File: src/rtl/uart_transceiver.sv
// Full-duplex 8N1 UART: one transmitter and one receiver with independent
// state machines that share the clock and a parameter-derived bit period.
module uart_transceiver #(
    parameter int CLK_FREQ  = 50_000_000,
    parameter int BAUD_RATE = 115200
) (
    input  logic       clk,
    input  logic       rst,
    input  logic       tx_start,
    input  logic [7:0] tx_data,
    output logic       tx_busy,
    output logic       tx,
    input  logic       rx,
    output logic       rx_done,
    output logic [7:0] rx_data
);
    localparam int          CLKS_PER_BIT = CLK_FREQ / BAUD_RATE;
    localparam logic [15:0] CNT_LAST     = 16'(CLKS_PER_BIT - 1);
    localparam logic [15:0] CNT_HALF     = 16'((CLKS_PER_BIT - 1) / 2);

    typedef enum logic [1:0] {
        IDLE  = 2'd0,
        START = 2'd1,
        DATA  = 2'd2,
        STOP  = 2'd3
    } uart_state_e;

    uart_state_e tx_state_r, tx_state_s;
    logic [15:0] tx_cnt_r, tx_cnt_s;
    logic [2:0]  tx_bit_r, tx_bit_s;
    logic [7:0]  tx_shift_r, tx_shift_s;
    logic        tx_r, tx_s;
    logic        tx_busy_r, tx_busy_s;

    uart_state_e rx_state_r, rx_state_s;
    logic [15:0] rx_cnt_r, rx_cnt_s;
    logic [2:0]  rx_bit_r, rx_bit_s;
    logic [7:0]  rx_shift_r, rx_shift_s;
    logic [7:0]  rx_data_r, rx_data_s;
    logic        rx_done_r, rx_done_s;
    logic        rx_meta_r, rx_sync_r;

    assign tx      = tx_r;
    assign tx_busy = tx_busy_r;
    assign rx_done = rx_done_r;
    assign rx_data = rx_data_r;

    // Transmitter next state; tx and tx_busy are computed here and registered.
    always_comb begin
        tx_state_s = tx_state_r;
        tx_cnt_s   = tx_cnt_r;
        tx_bit_s   = tx_bit_r;
        tx_shift_s = tx_shift_r;
        tx_s       = tx_r;
        tx_busy_s  = tx_busy_r;
        case (tx_state_r)
            IDLE: begin
                tx_s      = 1'b1;
                tx_busy_s = 1'b0;
                tx_cnt_s  = 16'd0;
                if (tx_start) begin
                    tx_shift_s = tx_data;
                    tx_state_s = START;
                    tx_s       = 1'b0;
                    tx_busy_s  = 1'b1;
                end else begin
                    tx_shift_s = tx_shift_r;
                end
            end
            START: begin
                if (tx_cnt_r == CNT_LAST) begin
                    tx_cnt_s   = 16'd0;
                    tx_bit_s   = 3'd0;
                    tx_state_s = DATA;
                    tx_s       = tx_shift_r[0];
                end else begin
                    tx_cnt_s = tx_cnt_r + 16'd1;
                end
            end
            DATA: begin
                if (tx_cnt_r == CNT_LAST) begin
                    tx_cnt_s = 16'd0;
                    if (tx_bit_r == 3'd7) begin
                        tx_state_s = STOP;
                        tx_s       = 1'b1;
                    end else begin
                        // Shift ahead so the next bit is always at index 0.
                        tx_bit_s   = tx_bit_r + 3'd1;
                        tx_shift_s = {1'b0, tx_shift_r[7:1]};
                        tx_s       = tx_shift_r[1];
                    end
                end else begin
                    tx_cnt_s = tx_cnt_r + 16'd1;
                end
            end
            STOP: begin
                if (tx_cnt_r == CNT_LAST) begin
                    tx_cnt_s   = 16'd0;
                    tx_state_s = IDLE;
                    tx_busy_s  = 1'b0;
                end else begin
                    tx_cnt_s = tx_cnt_r + 16'd1;
                end
            end
            default: begin
                tx_state_s = IDLE;
                tx_s       = 1'b1;
                tx_busy_s  = 1'b0;
                tx_cnt_s   = 16'd0;
            end
        endcase
    end

    // Transmitter state and output registers.
    always_ff @(posedge clk) begin
        if (rst) begin
            tx_state_r <= IDLE;
            tx_cnt_r   <= 16'd0;
            tx_bit_r   <= 3'd0;
            tx_shift_r <= 8'h00;
            tx_r       <= 1'b1;
            tx_busy_r  <= 1'b0;
        end else begin
            tx_state_r <= tx_state_s;
            tx_cnt_r   <= tx_cnt_s;
            tx_bit_r   <= tx_bit_s;
            tx_shift_r <= tx_shift_s;
            tx_r       <= tx_s;
            tx_busy_r  <= tx_busy_s;
        end
    end

    // Two-flop synchronizer; resets to the idle-high line level.
    always_ff @(posedge clk) begin
        if (rst) begin
            rx_meta_r <= 1'b1;
            rx_sync_r <= 1'b1;
        end else begin
            rx_meta_r <= rx;
            rx_sync_r <= rx_meta_r;
        end
    end

    // Receiver next state: verify start at half-bit, then sample every full bit.
    always_comb begin
        rx_state_s = rx_state_r;
        rx_cnt_s   = rx_cnt_r;
        rx_bit_s   = rx_bit_r;
        rx_shift_s = rx_shift_r;
        rx_data_s  = rx_data_r;
        rx_done_s  = 1'b0;
        case (rx_state_r)
            IDLE: begin
                rx_cnt_s = 16'd0;
                if (!rx_sync_r) begin
                    rx_state_s = START;
                end else begin
                    rx_state_s = IDLE;
                end
            end
            START: begin
                if (rx_cnt_r == CNT_HALF) begin
                    rx_cnt_s = 16'd0;
                    rx_bit_s = 3'd0;
                    if (!rx_sync_r) begin
                        rx_state_s = DATA;
                    end else begin
                        rx_state_s = IDLE;
                    end
                end else begin
                    rx_cnt_s = rx_cnt_r + 16'd1;
                end
            end
            DATA: begin
                if (rx_cnt_r == CNT_LAST) begin
                    rx_cnt_s   = 16'd0;
                    rx_shift_s = {rx_sync_r, rx_shift_r[7:1]};
                    if (rx_bit_r == 3'd7) begin
                        rx_state_s = STOP;
                    end else begin
                        rx_bit_s = rx_bit_r + 3'd1;
                    end
                end else begin
                    rx_cnt_s = rx_cnt_r + 16'd1;
                end
            end
            STOP: begin
                if (rx_cnt_r == CNT_LAST) begin
                    rx_cnt_s   = 16'd0;
                    rx_state_s = IDLE;
                    // A low stop bit is a framing error: the byte is dropped.
                    if (rx_sync_r) begin
                        rx_data_s = rx_shift_r;
                        rx_done_s = 1'b1;
                    end else begin
                        rx_data_s = rx_data_r;
                    end
                end else begin
                    rx_cnt_s = rx_cnt_r + 16'd1;
                end
            end
            default: begin
                rx_state_s = IDLE;
                rx_cnt_s   = 16'd0;
            end
        endcase
    end

    // Receiver state and output registers.
    always_ff @(posedge clk) begin
        if (rst) begin
            rx_state_r <= IDLE;
            rx_cnt_r   <= 16'd0;
            rx_bit_r   <= 3'd0;
            rx_shift_r <= 8'h00;
            rx_data_r  <= 8'h00;
            rx_done_r  <= 1'b0;
        end else begin
            rx_state_r <= rx_state_s;
            rx_cnt_r   <= rx_cnt_s;
            rx_bit_r   <= rx_bit_s;
            rx_shift_r <= rx_shift_s;
            rx_data_r  <= rx_data_s;
            rx_done_r  <= rx_done_s;
        end
    end
endmodule

File: config.mk
export PLATFORM = ihp-sg13g2
export DESIGN_NAME = uart_transceiver
export DESIGN_NICKNAME = d
export VERILOG_FILES = /design/src/rtl/uart_transceiver.sv
export SDC_FILE = /design/constraint.sdc
export NUM_CORES = 1
export LEC_CHECK = 0
export BUFFER_PORTS_ARGS = -buffer_cell sg13g2_buf_1
export CORE_ASPECT_RATIO = 1.25
export CORE_MARGIN = 20
export CORE_UTILIZATION = 40
export CTS_BUF_LIST = sg13g2_buf_8 sg13g2_buf_16
export CTS_CLUSTER_SIZE = 7
export DETAILED_ROUTE_END_ITERATION = 7
export PLACE_DENSITY = 0.56
export REMOVE_ABC_BUFFERS = 1
export SLEW_MARGIN = 20
export SYNTH_ARGS = -nofsm -noshare
export SYNTH_HDL_FRONTEND = slang
export SYNTH_SLANG_ARGS = --single-unit
File: constraint.sdc
create_clock -name clk -period 3 [get_ports clk]
set_input_delay 0.45 -clock clk [delete_from_list [all_inputs] [get_ports clk]]
set_output_delay 0.45 -clock clk [all_outputs]
set_load 0.05 [all_outputs]
File: ihp-sg13g2_excerpts/config.mk
# From ihp-sg13g2/config.mk (excerpt)
# A value set with ?= is a default, which the design's own settings replace.
export DONT_USE_CELLS += \
sg13g2_lgcp_1 \
sg13g2_sighold \
sg13g2_slgcp_1 \
sg13g2_dfrbp_2
export MIN_ROUTING_LAYER    ?= Metal2
export MAX_ROUTING_LAYER    ?= Metal5
File: ihp-sg13g2_excerpts/tech.lef
# From ihp-sg13g2/lef/sg13g2_tech.lef (excerpt)
LAYER Metal1
  TYPE ROUTING ;
  DIRECTION HORIZONTAL ;
  PITCH 0.42 ;
  WIDTH 0.16 ;
END Metal1
LAYER Metal2
  TYPE ROUTING ;
  DIRECTION VERTICAL ;
  PITCH 0.48 ;
  WIDTH 0.20 ;
END Metal2
LAYER Metal3
  TYPE ROUTING ;
  DIRECTION HORIZONTAL ;
  PITCH 0.42 ;
  WIDTH 0.20 ;
END Metal3
LAYER Metal4
  TYPE ROUTING ;
  DIRECTION VERTICAL ;
  PITCH 0.48 ;
  WIDTH 0.20 ;
END Metal4
LAYER Metal5
  TYPE ROUTING ;
  DIRECTION HORIZONTAL ;
  PITCH 0.42 ;
  WIDTH 0.20 ;
END Metal5
# From ihp-sg13g2/lef/sg13g2_stdcell.lef (excerpt)
SITE CoreSite
  CLASS CORE ;
  SIZE 0.48 BY 3.78 ;
END CoreSite
File: ihp-sg13g2_excerpts/setRC.tcl
# From ihp-sg13g2/setRC.tcl (excerpt)
# kohm/um and pF/um, for estimates until the routed wires are extracted.
set_layer_rc -layer Metal2 -resistance 2.53519E-03 -capacitance 1.69121E-04
set_layer_rc -layer Metal3 -resistance 1.54329E-03 -capacitance 1.82832E-04
set_layer_rc -layer Metal4 -resistance 6.31424E-04 -capacitance 1.66454E-04
set_layer_rc -layer Metal5 -resistance 6.84051E-04 -capacitance 8.57431E-05
set_wire_rc -signal -resistance 2.07259E-03 -capacitance 1.73072E-04
set_wire_rc -clock -resistance 2.48603E-03 -capacitance 1.44812E-04
File: ihp-sg13g2_excerpts/cells.lib
/* An excerpt, not the whole library; the values are those that the flow read. It holds, for a
   selection of cell families, the type with the most total area after synthesis of run 1. Some
   cells of the worst setup path after layout of run 1 are included. Delay tables are given for some
   arcs of that path, cut to the rows and columns near its slews and loads. Further tables are
   examples, with their first few index points only. Everything else is left out. */
/* ihp-sg13g2/lib/sg13g2_stdcell_typ_1p20V_25C.lib */
library (sg13g2_stdcell_typ_1p20V_25C) {
  delay_model : table_lookup;
  capacitive_load_unit (1,pf);
  leakage_power_unit : "1pW";
  time_unit : "1ns";
  voltage_unit : "1V";
  nom_temperature : 25;
  nom_voltage : 1.2;
  operating_conditions (sg13g2_stdcell_typ_1p20V_25C) {
    process : 1;
    temperature : 25;
    voltage : 1.2;
  }
  lu_table_template (TIMING_DELAY_7x7ds1) {
    variable_1 : input_net_transition;
    variable_2 : total_output_net_capacitance;
  }
  power_lut_template (passive_POWER_7x1ds1) {
    variable_1 : input_transition_time;
  }
  cell (sg13g2_a21oi_1) {
    area : 9.072;
    cell_leakage_power : 114.477;
    pin (Y) {
      direction : "output";
      function : "!((A1*A2)+B1)";
      max_capacitance : 0.3;
    }
    pin (A1) {
      direction : "input";
      capacitance : 0.00301392;
      rise_capacitance : 0.00298592;
      fall_capacitance : 0.00304192;
    }
    pin (A2) {
      direction : "input";
      capacitance : 0.00304949;
      rise_capacitance : 0.00309582;
      fall_capacitance : 0.00300316;
    }
    pin (B1) {
      direction : "input";
      capacitance : 0.00287829;
      rise_capacitance : 0.0029488;
      fall_capacitance : 0.00280779;
    }
  }
  cell (sg13g2_buf_1) {
    area : 7.2576;
    pin (X) {
      direction : "output";
      function : "A";
      max_capacitance : 0.3;
      timing () {
        related_pin : "A";
        timing_sense : positive_unate;
        timing_type : combinational;
        cell_rise (TIMING_DELAY_7x7ds1) {
          index_1 ("0.0186, 0.0966, 0.174");
          index_2 ("0.001, 0.0234, 0.039");
          values ( \
            "0.0497009, 0.115315, 0.158891", \
            "0.0829743, 0.149228, 0.192875", \
            "0.103788, 0.170779, 0.214343" \
          );
        }
      }
    }
    pin (A) {
      direction : "input";
      capacitance : 0.00226339;
      rise_capacitance : 0.00229273;
      fall_capacitance : 0.00223405;
    }
  }
  cell (sg13g2_dfrbpq_1) {
    area : 48.9888;
    cell_leakage_power : 510.516;
    pin (Q) {
      direction : "output";
      function : "IQ";
      max_capacitance : 0.3;
    }
    pin (CLK) {
      direction : "input";
      capacitance : 0.00276968;
      rise_capacitance : 0.00296935;
      fall_capacitance : 0.00253673;
      internal_power () {
        rise_power (passive_POWER_7x1ds1) {
          index_1 ("0.0186, 0.0966");
          values ( \
            "0.0110468, 0.0106605" \
          );
        }
      }
    }
    pin (D) {
      direction : "input";
      capacitance : 0.00141962;
      rise_capacitance : 0.00140953;
      fall_capacitance : 0.00142972;
    }
    pin (RESET_B) {
      direction : "input";
      capacitance : 0.00508666;
      rise_capacitance : 0.00509659;
      fall_capacitance : 0.00507838;
    }
    ff (IQ,IQN) {
      clear : "RESET_B'";
      clocked_on : "CLK";
      next_state : "D";
    }
  }
  cell (sg13g2_nand2_1) {
    area : 7.2576;
    cell_leakage_power : 81.2456;
    pin (Y) {
      direction : "output";
      function : "!(A*B)";
      max_capacitance : 0.3;
    }
    pin (A) {
      direction : "input";
      capacitance : 0.00288593;
      rise_capacitance : 0.00292764;
      fall_capacitance : 0.00284422;
    }
    pin (B) {
      direction : "input";
      capacitance : 0.00297812;
      rise_capacitance : 0.00309603;
      fall_capacitance : 0.0028602;
    }
  }
  cell (sg13g2_nand4_1) {
    area : 10.8864;
    pin (Y) {
      direction : "output";
      function : "!(A*B*C*D)";
      max_capacitance : 0.3;
      timing () {
        related_pin : "C";
        timing_sense : negative_unate;
        timing_type : combinational;
        cell_fall (TIMING_DELAY_7x7ds1) {
          index_1 ("0.0186, 0.0966, 0.174");
          index_2 ("0.0234, 0.039, 0.0648");
          values ( \
            "0.257114, 0.379621, 0.581898", \
            "0.287102, 0.410026, 0.612881", \
            "0.31317, 0.436788, 0.639716" \
          );
        }
      }
    }
    pin (A) {
      direction : "input";
      capacitance : 0.00287103;
      rise_capacitance : 0.00290247;
      fall_capacitance : 0.00283958;
    }
    pin (B) {
      direction : "input";
      capacitance : 0.00301034;
      rise_capacitance : 0.00310698;
      fall_capacitance : 0.00291369;
    }
    pin (C) {
      direction : "input";
      capacitance : 0.00302907;
      rise_capacitance : 0.00313842;
      fall_capacitance : 0.00291972;
    }
    pin (D) {
      direction : "input";
      capacitance : 0.00299934;
      rise_capacitance : 0.00312127;
      fall_capacitance : 0.00287742;
    }
  }
  cell (sg13g2_nor2_2) {
    area : 10.8864;
    pin (Y) {
      direction : "output";
      function : "!(A+B)";
      max_capacitance : 0.3;
      timing () {
        related_pin : "B";
        timing_sense : negative_unate;
        timing_type : combinational;
        cell_rise (TIMING_DELAY_7x7ds1) {
          index_1 ("0.3294, 0.6408, 1.263");
          index_2 ("0.001, 0.0234");
          values ( \
            "0.0767924, 0.204997", \
            "0.0960221, 0.26652", \
            "0.121341, 0.34647" \
          );
        }
      }
    }
    pin (A) {
      direction : "input";
      capacitance : 0.00580332;
      rise_capacitance : 0.0057576;
      fall_capacitance : 0.00584904;
    }
    pin (B) {
      direction : "input";
      capacitance : 0.00560432;
      rise_capacitance : 0.00575112;
      fall_capacitance : 0.00545751;
    }
  }
  cell (sg13g2_or3_1) {
    area : 12.7008;
    pin (X) {
      direction : "output";
      function : "(A+B+C)";
      max_capacitance : 0.3;
      timing () {
        related_pin : "C";
        timing_sense : positive_unate;
        timing_type : combinational;
        cell_rise (TIMING_DELAY_7x7ds1) {
          index_1 ("0.0186, 0.0966, 0.174, 0.3294");
          index_2 ("0.001, 0.0234");
          values ( \
            "0.0563994, 0.122522", \
            "0.0926472, 0.159668", \
            "0.11542, 0.183625", \
            "0.147481, 0.219189" \
          );
        }
      }
    }
    pin (A) {
      direction : "input";
      capacitance : 0.00259423;
      rise_capacitance : 0.00260481;
      fall_capacitance : 0.00258366;
    }
    pin (B) {
      direction : "input";
      capacitance : 0.00252763;
      rise_capacitance : 0.00256438;
      fall_capacitance : 0.00249088;
    }
    pin (C) {
      direction : "input";
      capacitance : 0.00240308;
      rise_capacitance : 0.00249939;
      fall_capacitance : 0.00230678;
    }
  }
}
# Cells and area after synthesis of run 1, for the excerpt's cell types
# synth_cells_by_type
cell_type,count,total_area_um2
dfrbpq_1,71,3478.2
nand2_1,65,471.7
a21oi_1,40,362.9
nand4_1,12,130.6
buf_1,8,58.1
or3_1,2,25.4
nor2_2,1,10.9
other types (27),207,2168.2
total,406,6706.0

# Slew, load and delay along the final worst setup path of run 1
# Extracted parasitics: loads include the wires, and delays are computed at the effective capacitance, not at the whole load.
# layout_path_start
kind,reg2reg
launch_clk_at_ns,0.2876
# layout_arcs
cell_type,arc,edges,input_wire_delay_ns,input_slew_ns,fanout,output_load_pF,arc_delay_ns
dfrbpq_1,CLK->Q,rise->fall,0.0000,0.0269,5,0.0273,0.2215
nor4_2,A->Y,fall->rise,0.0003,0.0893,1,0.0061,0.1647
nand4_1,C->Y,rise->fall,0.0000,0.1147,6,0.0302,0.3465
nor2_2,B->Y,fall->rise,0.0003,0.3523,4,0.0180,0.1780
or3_1,C->X,rise->rise,0.0001,0.1503,4,0.0183,0.1606
buf_1,A->X,rise->rise,0.0004,0.0856,6,0.0239,0.1456
buf_1,A->X,rise->rise,0.0002,0.1038,8,0.0338,0.1799
nor2_1,A->Y,rise->fall,0.0006,0.1435,1,0.0036,0.0704
# layout_capture
arrival_ns,1.7567
required_time_ns,3.1680
slack_ns,1.4112

==> impl_results.md, run 1 <==
- Pin count of the biggest net entering global routing: 17
- Routed WL: approximately 10000 µm
- Setup bufs post-CTS: 0
- CP Max Fanout: 8
- Post_cts resized: 0
- CP Cell Sequence: nor4_2, nand4_1, nor2_2, or3_1, buf_1, buf_1, nor2_1
- Most frequent cell after synthesis: dfrbpq_1
- Post-synth top area cell: dfrbpq_1
- Post-synth top area share: approximately half
- Vias: between 2000 and 3000
- Commonest cells post-synth: dfrbpq_1, nand2_1, nor2_1
- Crit share post-route: roughly 53%
- Clk Latency, worst-skew pair: 0.29 ns
- Crit-path max cell delay: between 0.3 and 0.4 ns
- Final core utilization: approximately 50%
- Die X-Extent: between 150 and 200 µm
- Routed vias/inst: 5.35
- Antenna Cells: 0
- Grt ovf: 0
- LEAKAGE: between 500 and 600 nW
- Clk sink count: slightly above 70
- Req. time, crit path: around 3.2 ns
- Crit path top cell by count: buf_1
- Setup violators final: 0
- DRT Pass-1 Iters: 4
- DR DRC count: 0
- First-pass GRT wire length: approximately 17000 µm
- Slew headroom: between 80% and 90%
- Internal Power: 2.12 mW
- Average footprint of a synthesized cell: approximately 17 µm²
- Overall global routing resource usage: ~5.3%
- Starting Density: 41.6%
- Post-place setup slack: around 1.4 ns
- Mapped Area: approximately 0.0067 mm²
- Hold crit path type: flop to flop
- Flop pwr share: approximately 52%
- Pins over their fanout limit: 1
- NumNets Final: ~530
- Initial antenna violation count: 0
- Slowest cell on the critical path: nand4_1
- Yosys reg bits: 71
- Share of cells above drive strength 1: around 4.8%
- Top FF cell, synth: dfrbpq_1
- Clk_skew: 0.00576 ns
- Peak VDD IR: around 4.5 mV
- Crit path arrival time: 1.76 ns
- Sequential share of the synthesized area: approximately half
- Clock group share of total power: 45.5%
- Status: finished with violations
- CP Launch Type: flop
- Final WS setup: 1.41 ns
- Switching part of the total: ~15%
- DRT iter0 DRCs: around 150
- Num rows: 37
- P_sw: ~370 µW
- WS Path Type: flop to flop
- Top delay family on crit path: simple AND/OR/NAND/NOR gates
- CTS tree: built
- Gate Count Post-Synth: 406
- Worst Path Buf+Inv: 2
- Number of placed I/O pins: 23
- Antenna Nets Post-Route: 0
- Fillers: around 950
- Simple-gate area share of the yosys netlist: 26.8%
- Placer congestion estimate: roughly 0.47
- Combinational family with the most area after synthesis: simple AND/OR/NAND/NOR gates
- Vias in the first global route: 2911
- HPWL after detailed placement: between 7000 and 8000 µm
- Violated checks: max-fanout violations
- Area share of xor/xnor cells in the synthesized design: under 10%
- Hold buffers post-CTS: 0
- Slew @ Worst Pin: 0.458 ns
- Post-synthesis compound-gate area fraction: 7.76%
- Core ar.: about 0.016 mm²
- Tap Cells: 0
- Netlist cell types: 34
- Max cap viols: 0
- Worst-path clk slew: 0.03 ns
- Fin. Hold Viols: 0
- Root Driver: buf_8
- Max Slew Vio Count: 0
- CTS H-Tree Depth: 4
- Die height: roughly 180 µm
- Tmin final: 1.59 ns
- Mux cell area share after synthesis: under 10%
- Hold Worst Slack: approximately 0.28 ns
- Wire length per cell after detailed routing: between 15 and 20 µm
- Area of the die: about 0.029 mm²
- Combinational group share of total power: 2.3%
- Input/output buffers: 22
- Critical path capture point type: flop
- Synth area leaders: dfrbpq_1, nand2_1, a21oi_1
- Max frequency: 629 MHz
- Setup_tns: 0 ns
- CTS Buf Count: 17
- P&R area growth vs syn: 20.5%
- Longest Clk Path Bufs: 2
- PwrDens: a little over 300 mW/mm²
- RSZ-0062 raised after global routing: false
- Synth Warn #: 1
==> flip-flops by register name (all words and copies together) (netlist names) <==
signal      count
rx_cnt_r       16
rx_sync_r       1
tx              1
tx_shift_r      8
rx_state_r      2
tx_state_r      2
rx_bit_r        3
rx_done         1
tx_bit_r        3
rx_meta_r       1
tx_busy         1
rx_shift_r      8
tx_cnt_r       16
rx_data         8
==> stage by stage <==
step                      cell area, µm²  cells  power, mW
after floorplan                     7010    457       1.35
after global placement              7280    495       1.37
after detailed placement            7280    495       1.37
after CTS                           8080    521       2.52
after global routing                8080    521       2.57
final                               8080    521       2.49
==> cell usage in the layout (no fill, tap or decap), types with 2 or more instances in the layout <==
cell      instances
nor3_2            2
nor2b_1          14
a21o_1            2
nand3_1          15
a21oi_1          40
inv_1            24
and4_1            5
xor2_1           15
nor4_2            3
or2_1             6
o21ai_1           7
xnor2_1          16
mux2_1            9
and2_1            7
nor2_1           48
buf_16           16
nand4_1          12
or3_1             2
nand2b_1          4
a221oi_1          3
dfrbpq_1         71
and3_1            2
nand2_1          65
tiehi            71
nor3_1           12
buf_1            38
nor4_1            6
==> final cells by class <==
class / count / area, µm² / area share [%]
clock buffer: 17 / 749 / 9.27
clock inverter: 9 / 49.0 / 0.606
inverter: 15 / 81.6 / 1.01
multi-input combinational: 300 / 2930 / 36.3
sequential: 71 / 3480 / 43.0
tie: 71 / 515 / 6.38
timing repair buffer: 38 / 276 / 3.41
==> logic make-up after synthesis <==
logic type,Yosys count
simple gates,206
flops,71
compound gates,54
buf+inv,34
xor+xnor,31
mux,9
other cells,1
==> metal layers <==
layer | part of all wire (%) | track usage, % | routed length, µm
Metal5 | 0 | 0 | 0
Metal4 | 0.80 | 0 | 82
Metal3 | 41 | 7.91 | 4210
Metal2 | 58 | 14.0 | 5970
==> power groups by stage <==
stage / logic [mW] / clock network [mW] / registers [mW]
final: 0.0572 / 1.13 / 1.30
after global routing: 0.0657 / 1.20 / 1.30
after CTS: 0.0568 / 1.16 / 1.30
after detailed placement: 0.0565 / 0 / 1.31
after global placement: 0.0564 / 0 / 1.31
after floorplan: 0.0347 / 0 / 1.31
==> path summary, 6_finish.rpt <==
check	from	endpoint	slack, ns	cells past startpoint
max	tx_cnt_r[1]$_SDFF_PP0_	tx_cnt_r[3]$_SDFF_PP0_	1.41	7
min	rx_meta_r$_SDFF_PP1_	rx_sync_r$_SDFF_PP1_	0.28	1
max reg2reg	tx_cnt_r[1]$_SDFF_PP0_	tx_cnt_r[3]$_SDFF_PP0_	1.41	7
min reg2reg	rx_meta_r$_SDFF_PP1_	rx_sync_r$_SDFF_PP1_	0.28	1
Power figures use the tool's default switching activity.
==> inputs of run 2 (changes only) <==
Clock period 3 ns to 1.62 ns, I/O delays scaled along.
==> impl_results.md, run 2 (same netlist as run 1, synthesis figures left out) <==
- Overall global routing resource usage: 5.22% (was 5.29%)
- Max frequency: 706 MHz (was 629 MHz)
- Metal2 wire length: 6040 µm (was 5970 µm)
- Initial antenna violation count: 0 (unchanged)
- Slew headroom: 87.6% (was 81.7%)
- Clk sink count: 71 (unchanged)
- Fin. Hold Viols: 0 (unchanged)
- Num rows: 37 (unchanged)
- Internal Power: 3.93 mW (was 2.12 mW)
- Post_cts resized: 0 (unchanged)
- Share of cells above drive strength 1: 5.12% (was 4.80%)
- WS Path Type: flop to flop (unchanged)
- Vias: 2849 (was 2788)
- Input/output buffers: 22 (unchanged)
- Worst Setup SP: rx_cnt_r[2]$_SDFF_PP0_ (was tx_cnt_r[1]$_SDFF_PP0_)
- CP Launch Type: flop (unchanged)
- Combinational group share of total power: 2.4% (was 2.3%)
- Post-place instance area: 0.00734 mm² (was 0.00728 mm²)
- Vias in the first global route: 2890 (was 2911)
- FF-to-FF Start: rx_cnt_r[2]$_SDFF_PP0_ (was tx_cnt_r[1]$_SDFF_PP0_)
- Routed WL: 10200 µm (was 10300 µm)
- Die X-Extent: 156 µm (unchanged)
- Metal2 GRT Util: 14.0% (about the same)
- Max cap viols: 0 (unchanged)
- Tap Cells: 0 (unchanged)
- Crit share post-route: 87.4% (was 53.0%)
- Core ar.: 0.0161 mm² (unchanged)
- Crit path arrival time: 1.58 ns (was 1.76 ns)
- CTS tree: built (unchanged)
- Number of placed I/O pins: 23 (unchanged)
- CTS Buf Count: 17 (unchanged)
- Grt Metal4 use: 0% (unchanged)
- Violated checks: max-fanout violations (unchanged)
- P&R area growth vs syn: 21.3% (was 20.5%)
- Post-place setup slack: 0.238 ns (was 1.38 ns)
- LEAKAGE: 531 nW (was 536 nW)
- Grt Metal3 use: 7.61% (was 7.91%)
- Setup bufs post-CTS: 0 (unchanged)
- Most frequent cells in the layout: dfrbpq_1, tiehi, nand2_1, nor2_1, buf_1 (was dfrbpq_1, tiehi, nand2_1, nor2_1, a21oi_1)
- Critical path capture point type: flop (unchanged)
- NumNets Final: 532 (was 526)
- Setup_tns: 0 ns (unchanged)
- P_sw: 700 µW (was 369 µW)
- PwrDens: 569 mW/mm² (was 308 mW/mm²)
- Hold crit path type: primary input to flop (was flop to flop)
- First-pass GRT wire length: 17100 µm (about the same)
- Longest Clk Path Bufs: 2 (unchanged)
- Tmin final: 1.42 ns (was 1.59 ns)
- Worst-path clk slew: 0.03 ns (about the same)
- Hold buffers post-CTS: 0 (unchanged)
- Req. time, crit path: 1.78 ns (was 3.17 ns)
- Largest registers: rx_cnt_r (16), tx_cnt_r (16) (unchanged)
- Fillers: 950 (was 949)
- Pins over their fanout limit: 1 (unchanged)
- Routed vias/inst: 5.41 (was 5.35)
- Status: finished with violations (unchanged)
- Clk Latency, worst-skew pair: 0.29 ns (about the same)
- CTS H-Tree Depth: 4 (unchanged)
- Clk_skew: 0.00563 ns (was 0.00576 ns)
- Antenna Cells: 0 (unchanged)
- DR DRC count: 0 (unchanged)
- CP Max Fanout: 8 (unchanged)
- Grt ovf: 0 (unchanged)
- Fin area: 0.00813 mm² (was 0.00808 mm²)
- Pin count of the biggest net entering global routing: 17 (unchanged)
- Starting Density: 41.6% (unchanged)
- Flop pwr share: 52.0% (was 52.2%)
- Antenna Nets Post-Route: 0 (unchanged)
- Final WS setup: 0.204 ns (was 1.41 ns)
- Total length of routed Metal3 wires: 4020 µm (was 4210 µm)
- DRT iter0 DRCs: 88 (was 151)
- RSZ-0062 raised after global routing: false (unchanged)
- Final core utilization: 50.5% (was 50.2%)
- Min-delay src: rx (was rx_meta_r$_SDFF_PP1_)
- Wire length per cell after detailed routing: 19.3 µm (was 19.7 µm)
- Die height: 185 µm (unchanged)
- Clock group share of total power: 45.6% (was 45.5%)
- Placer congestion estimate: 0.470 (was 0.469)
- Switching part of the total: 15.1% (was 14.8%)
- Setup violators final: 0 (unchanged)
- Root Driver: buf_8 (unchanged)
- DRT Pass-1 Iters: 4 (unchanged)
- Max Slew Vio Count: 0 (unchanged)
- Peak VDD IR: 9.60 mV (was 4.49 mV)
- Area of the die: 0.0288 mm² (unchanged)
- Layer with the highest usage: Metal2 (unchanged)
- Slew @ Worst Pin: 0.311 ns (was 0.458 ns)
- HPWL after detailed placement: 7680 µm (was 7740 µm)
- Routed wl Metal4: 114 µm (was 82 µm)
==> run 2: changes by cell type in the layout (fill, tap and decap cells not counted) <==
cell	previous run	this run
buf_1	38	42
buf_2	0	1
buf_4	0	1
==> run 2: metal layers <==
layer / vias up / part of all wire, %
Metal1: 1585 / -
Metal2: 1226 / 59
Metal3: 38 / 40
Metal4: 0 / 1.1
Metal5: - / 0
==> run 2: final timing paths <==
check                               end  slack [ns]  depth (start not counted)
min reg2reg     rx_data[1]$_SDFFE_PP0P_        0.28                          2
max reg2reg  rx_shift_r[5]$_SDFFE_PP0P_        0.20                          6
max          rx_shift_r[5]$_SDFFE_PP0P_        0.20                          6
min                rx_meta_r$_SDFF_PP1_        0.12                          2
==> run 2: area by class of cell <==
cell class	count	area, µm²	share of cell area, %
Clock buffer	17	749	9.21
Timing Repair Buffer	44	328	4.04
Clock inverter	9	49.0	0.602
Tie cell	71	515	6.34
Sequential cell	71	3480	42.8
Multi-Input combinational cell	300	2930	36.0
Inverter	15	81.6	1.00
==> run 2: power by group through the flow <==
| stage | clock network (mW) | registers, mW | logic [mW] |
|---|---|---|---|
| after floorplan | 0 | 2.43 | 0.0642 |
| after global placement | 0 | 2.43 | 0.108 |
| after CTS | 2.15 | 2.41 | 0.109 |
| final | 2.11 | 2.41 | 0.110 |
| after global routing | 2.22 | 2.41 | 0.125 |
| after detailed placement | 0 | 2.43 | 0.108 |
==> run 2: worst max-delay path, stage by stage, from the launching register on <==
cell      delay [ns]
dfrbpq_1        0.22
nor4_1          0.23
and4_1          0.30
and3_1          0.19
buf_1           0.18
nand2_1         0.09
a21oi_1         0.09
==> run 2: stage by stage <==
step                      total power, mW  instances  hold slack [ns]
after global routing                 4.75        527            0.114
final                                4.63        527            0.120
after floorplan                      2.49        457            0.266
after detailed placement             2.53        501            0.280
after global placement               2.53        501            0.277
after CTS                            4.66        527            0.107
==> inputs of run 3 (changes only) <==
Settings changed: CELL_PAD_IN_SITES_DETAIL_PLACEMENT set to 0, CELL_PAD_IN_SITES_GLOBAL_PLACEMENT set to 1, PLACE_DENSITY 0.56 to 0.67.
==> impl_results.md, run 3 (same netlist as run 1, synthesis figures left out) <==
- Crit share post-route: 87.4% (about the same)
- Area of the die: 0.0288 mm² (unchanged)
- First-pass GRT wire length: 17200 µm (was 17100 µm)
- Fillers: 941 (was 950)
- Pins over their fanout limit: 1 (unchanged)
- R2R depth: 6 (unchanged)
- DR DRC count: 0 (unchanged)
- Wire length per cell after detailed routing: 19.4 µm (was 19.3 µm)
- Antenna Nets Post-Route: 0 (unchanged)
- Hold Path Depth: 2 (unchanged)
- P&R area growth vs syn: 20.9% (was 21.3%)
- CP Launch Type: flop (unchanged)
- Max Slew Vio Count: 0 (unchanged)
- Critical path capture point type: flop (unchanged)
- CTS Buf Count: 17 (unchanged)
- FF-to-FF Start: rx_cnt_r[2]$_SDFF_PP0_ (unchanged)
- Max cap viols: 0 (unchanged)
- Largest registers: rx_cnt_r (16), tx_cnt_r (16) (unchanged)
- Starting Density: 41.6% (unchanged)
- LEAKAGE: 534 nW (was 531 nW)
- Setup violators final: 0 (unchanged)
- CP Cell Sequence: nor4_1, and4_1, and3_1, buf_1, nand2_1, a21oi_1 (unchanged)
- Worst Setup SP: rx_cnt_r[2]$_SDFF_PP0_ (unchanged)
- Num rows: 37 (unchanged)
- Grt ovf: 0 (unchanged)
- Core ar.: 0.0161 mm² (unchanged)
- Placer congestion estimate: 0.481 (was 0.470)
- DRT Pass-1 Iters: 4 (unchanged)
- Hold crit path type: primary input to flop (unchanged)
- Longest Clk Path Bufs: 2 (unchanged)
- Slowest cell on the critical path: and4_1 (unchanged)
- DRT iter0 DRCs: 121 (was 88)
- Tap Cells: 0 (unchanged)
- Number of placed I/O pins: 23 (unchanged)
- Routed WL: 10200 µm (about the same)
- Violated checks: max-fanout violations (unchanged)
- Slew headroom: 87.2% (was 87.6%)
- Register area: 0.00348 mm² (unchanged)
- Cell Count Post-Placement: 499 (was 501)
- Share of cells above drive strength 1: 4.76% (was 5.12%)
- Root Driver: buf_8 (unchanged)
- Clk sink count: 71 (unchanged)
- Overall global routing resource usage: 5.26% (was 5.22%)
- CTS H-Tree Depth: 4 (unchanged)
- Setup bufs post-CTS: 0 (unchanged)
- HPWL after detailed placement: 7650 µm (was 7680 µm)
- Vias in the first global route: 2963 (was 2890)
- Max frequency: 706 MHz (about the same)
- RSZ-0062 raised after global routing: false (unchanged)
- Min-delay src: rx (unchanged)
- Non-Filler Instances: 525 (was 527)
- Status: finished with violations (unchanged)
- NumNets Final: 530 (was 532)
- Vias: 2800 (was 2849)
- Routed vias/inst: 5.33 (was 5.41)
- PwrDens: 569 mW/mm² (about the same)
- Antenna Cells: 0 (unchanged)
- Req. time, crit path: 1.78 ns (about the same)
- WS Path Type: flop to flop (unchanged)
- Input/output buffers: 22 (unchanged)
- Tmin final: 1.42 ns (about the same)
- Fin. Hold Viols: 0 (unchanged)
- CTS tree: built (unchanged)
- Post_cts resized: 0 (unchanged)
- Worst-path clk slew: 0.03 ns (about the same)
- Die X-Extent: 156 µm (unchanged)
- CP Max Fanout: 8 (unchanged)
- Crit-path max cell delay: 0.30 ns (about the same)
- Most frequent cells in the layout: dfrbpq_1, tiehi, nand2_1, nor2_1, buf_1 (unchanged)
- Slew @ Worst Pin: 0.322 ns (was 0.311 ns)
- Hold Worst Slack: 0.118 ns (was 0.120 ns)
- Initial antenna violation count: 0 (unchanged)
- Crit path arrival time: 1.58 ns (about the same)
- Pin count of the biggest net entering global routing: 17 (unchanged)
- Hold buffers post-CTS: 0 (unchanged)
- Multi-input logic area: 0.00293 mm² (unchanged)
- Clk_skew: 0.0131 ns (was 0.00563 ns)
- Clk Latency, worst-skew pair: 0.29 ns (about the same)
- Setup_tns: 0 ns (unchanged)
- Peak VDD IR: 8.36 mV (was 9.60 mV)
- Die height: 185 µm (unchanged)
-- run 3: stage by stage --
step | instance area, µm² | setup slack, ns | power (mW) | util (%)
4_1_cts | 8110 | 0.197 | 4.67 | 50.3
3_5_place_dp | 7310 | 0.216 | 2.53 | 45.4
6_report | 8110 | 0.204 | 4.62 | 50.3
5_1_grt | 8110 | 0.0435 | 4.75 | 50.3
2_1_floorplan | 7010 | 0.406 | 2.49 | -
3_3_place_gp | 7310 | 0.243 | 2.53 | 45.4
-- run 3: power by group --
| part | internal (mW) | switching [mW] |
|---|---|---|
| Sequential | 2.39 | 0.0115 |
| Clock | 1.49 | 0.612 |
| Combinational | 0.0380 | 0.0698 |
| Total | 3.92 | 0.694 |
-- run 3: critical path: cells and delay by family, from the launching register on --
family                 cells  cell delay [ns]
buffers and inverters      1             0.17
AO/OA/AOI/OAI              1             0.08
AND/OR/NAND/NOR            4             0.83
flip-flops                 1             0.22
-- run 3: worst paths after layout --
path	end	slack, ns
setup / recovery	rx_shift_r[0]$_SDFFE_PP0P_	0.20
hold / removal	rx_meta_r$_SDFF_PP1_	0.12
setup reg to reg	rx_shift_r[0]$_SDFFE_PP0P_	0.20
hold reg to reg	rx_data[7]$_SDFFE_PP0P_	0.29
-- run 3: per-layer routing --
layer   GRT usage [%]  wire length [µm]  vias up
Metal2           14.1              5950     1191
Metal4              0               167        0
Metal3           7.75              4070       25
Metal1              -                 -     1584
Metal5              0                 0        -
-- run 3: cell type report --
cell class / instances / share of cell area (%)
sequential: 71 / 42.9
multi-input combinational: 300 / 36.2
clock buffer: 17 / 9.24
tie: 71 / 6.35
timing repair buffer: 42 / 3.76
inverter: 15 / 1.01
clock inverter: 9 / 0.604
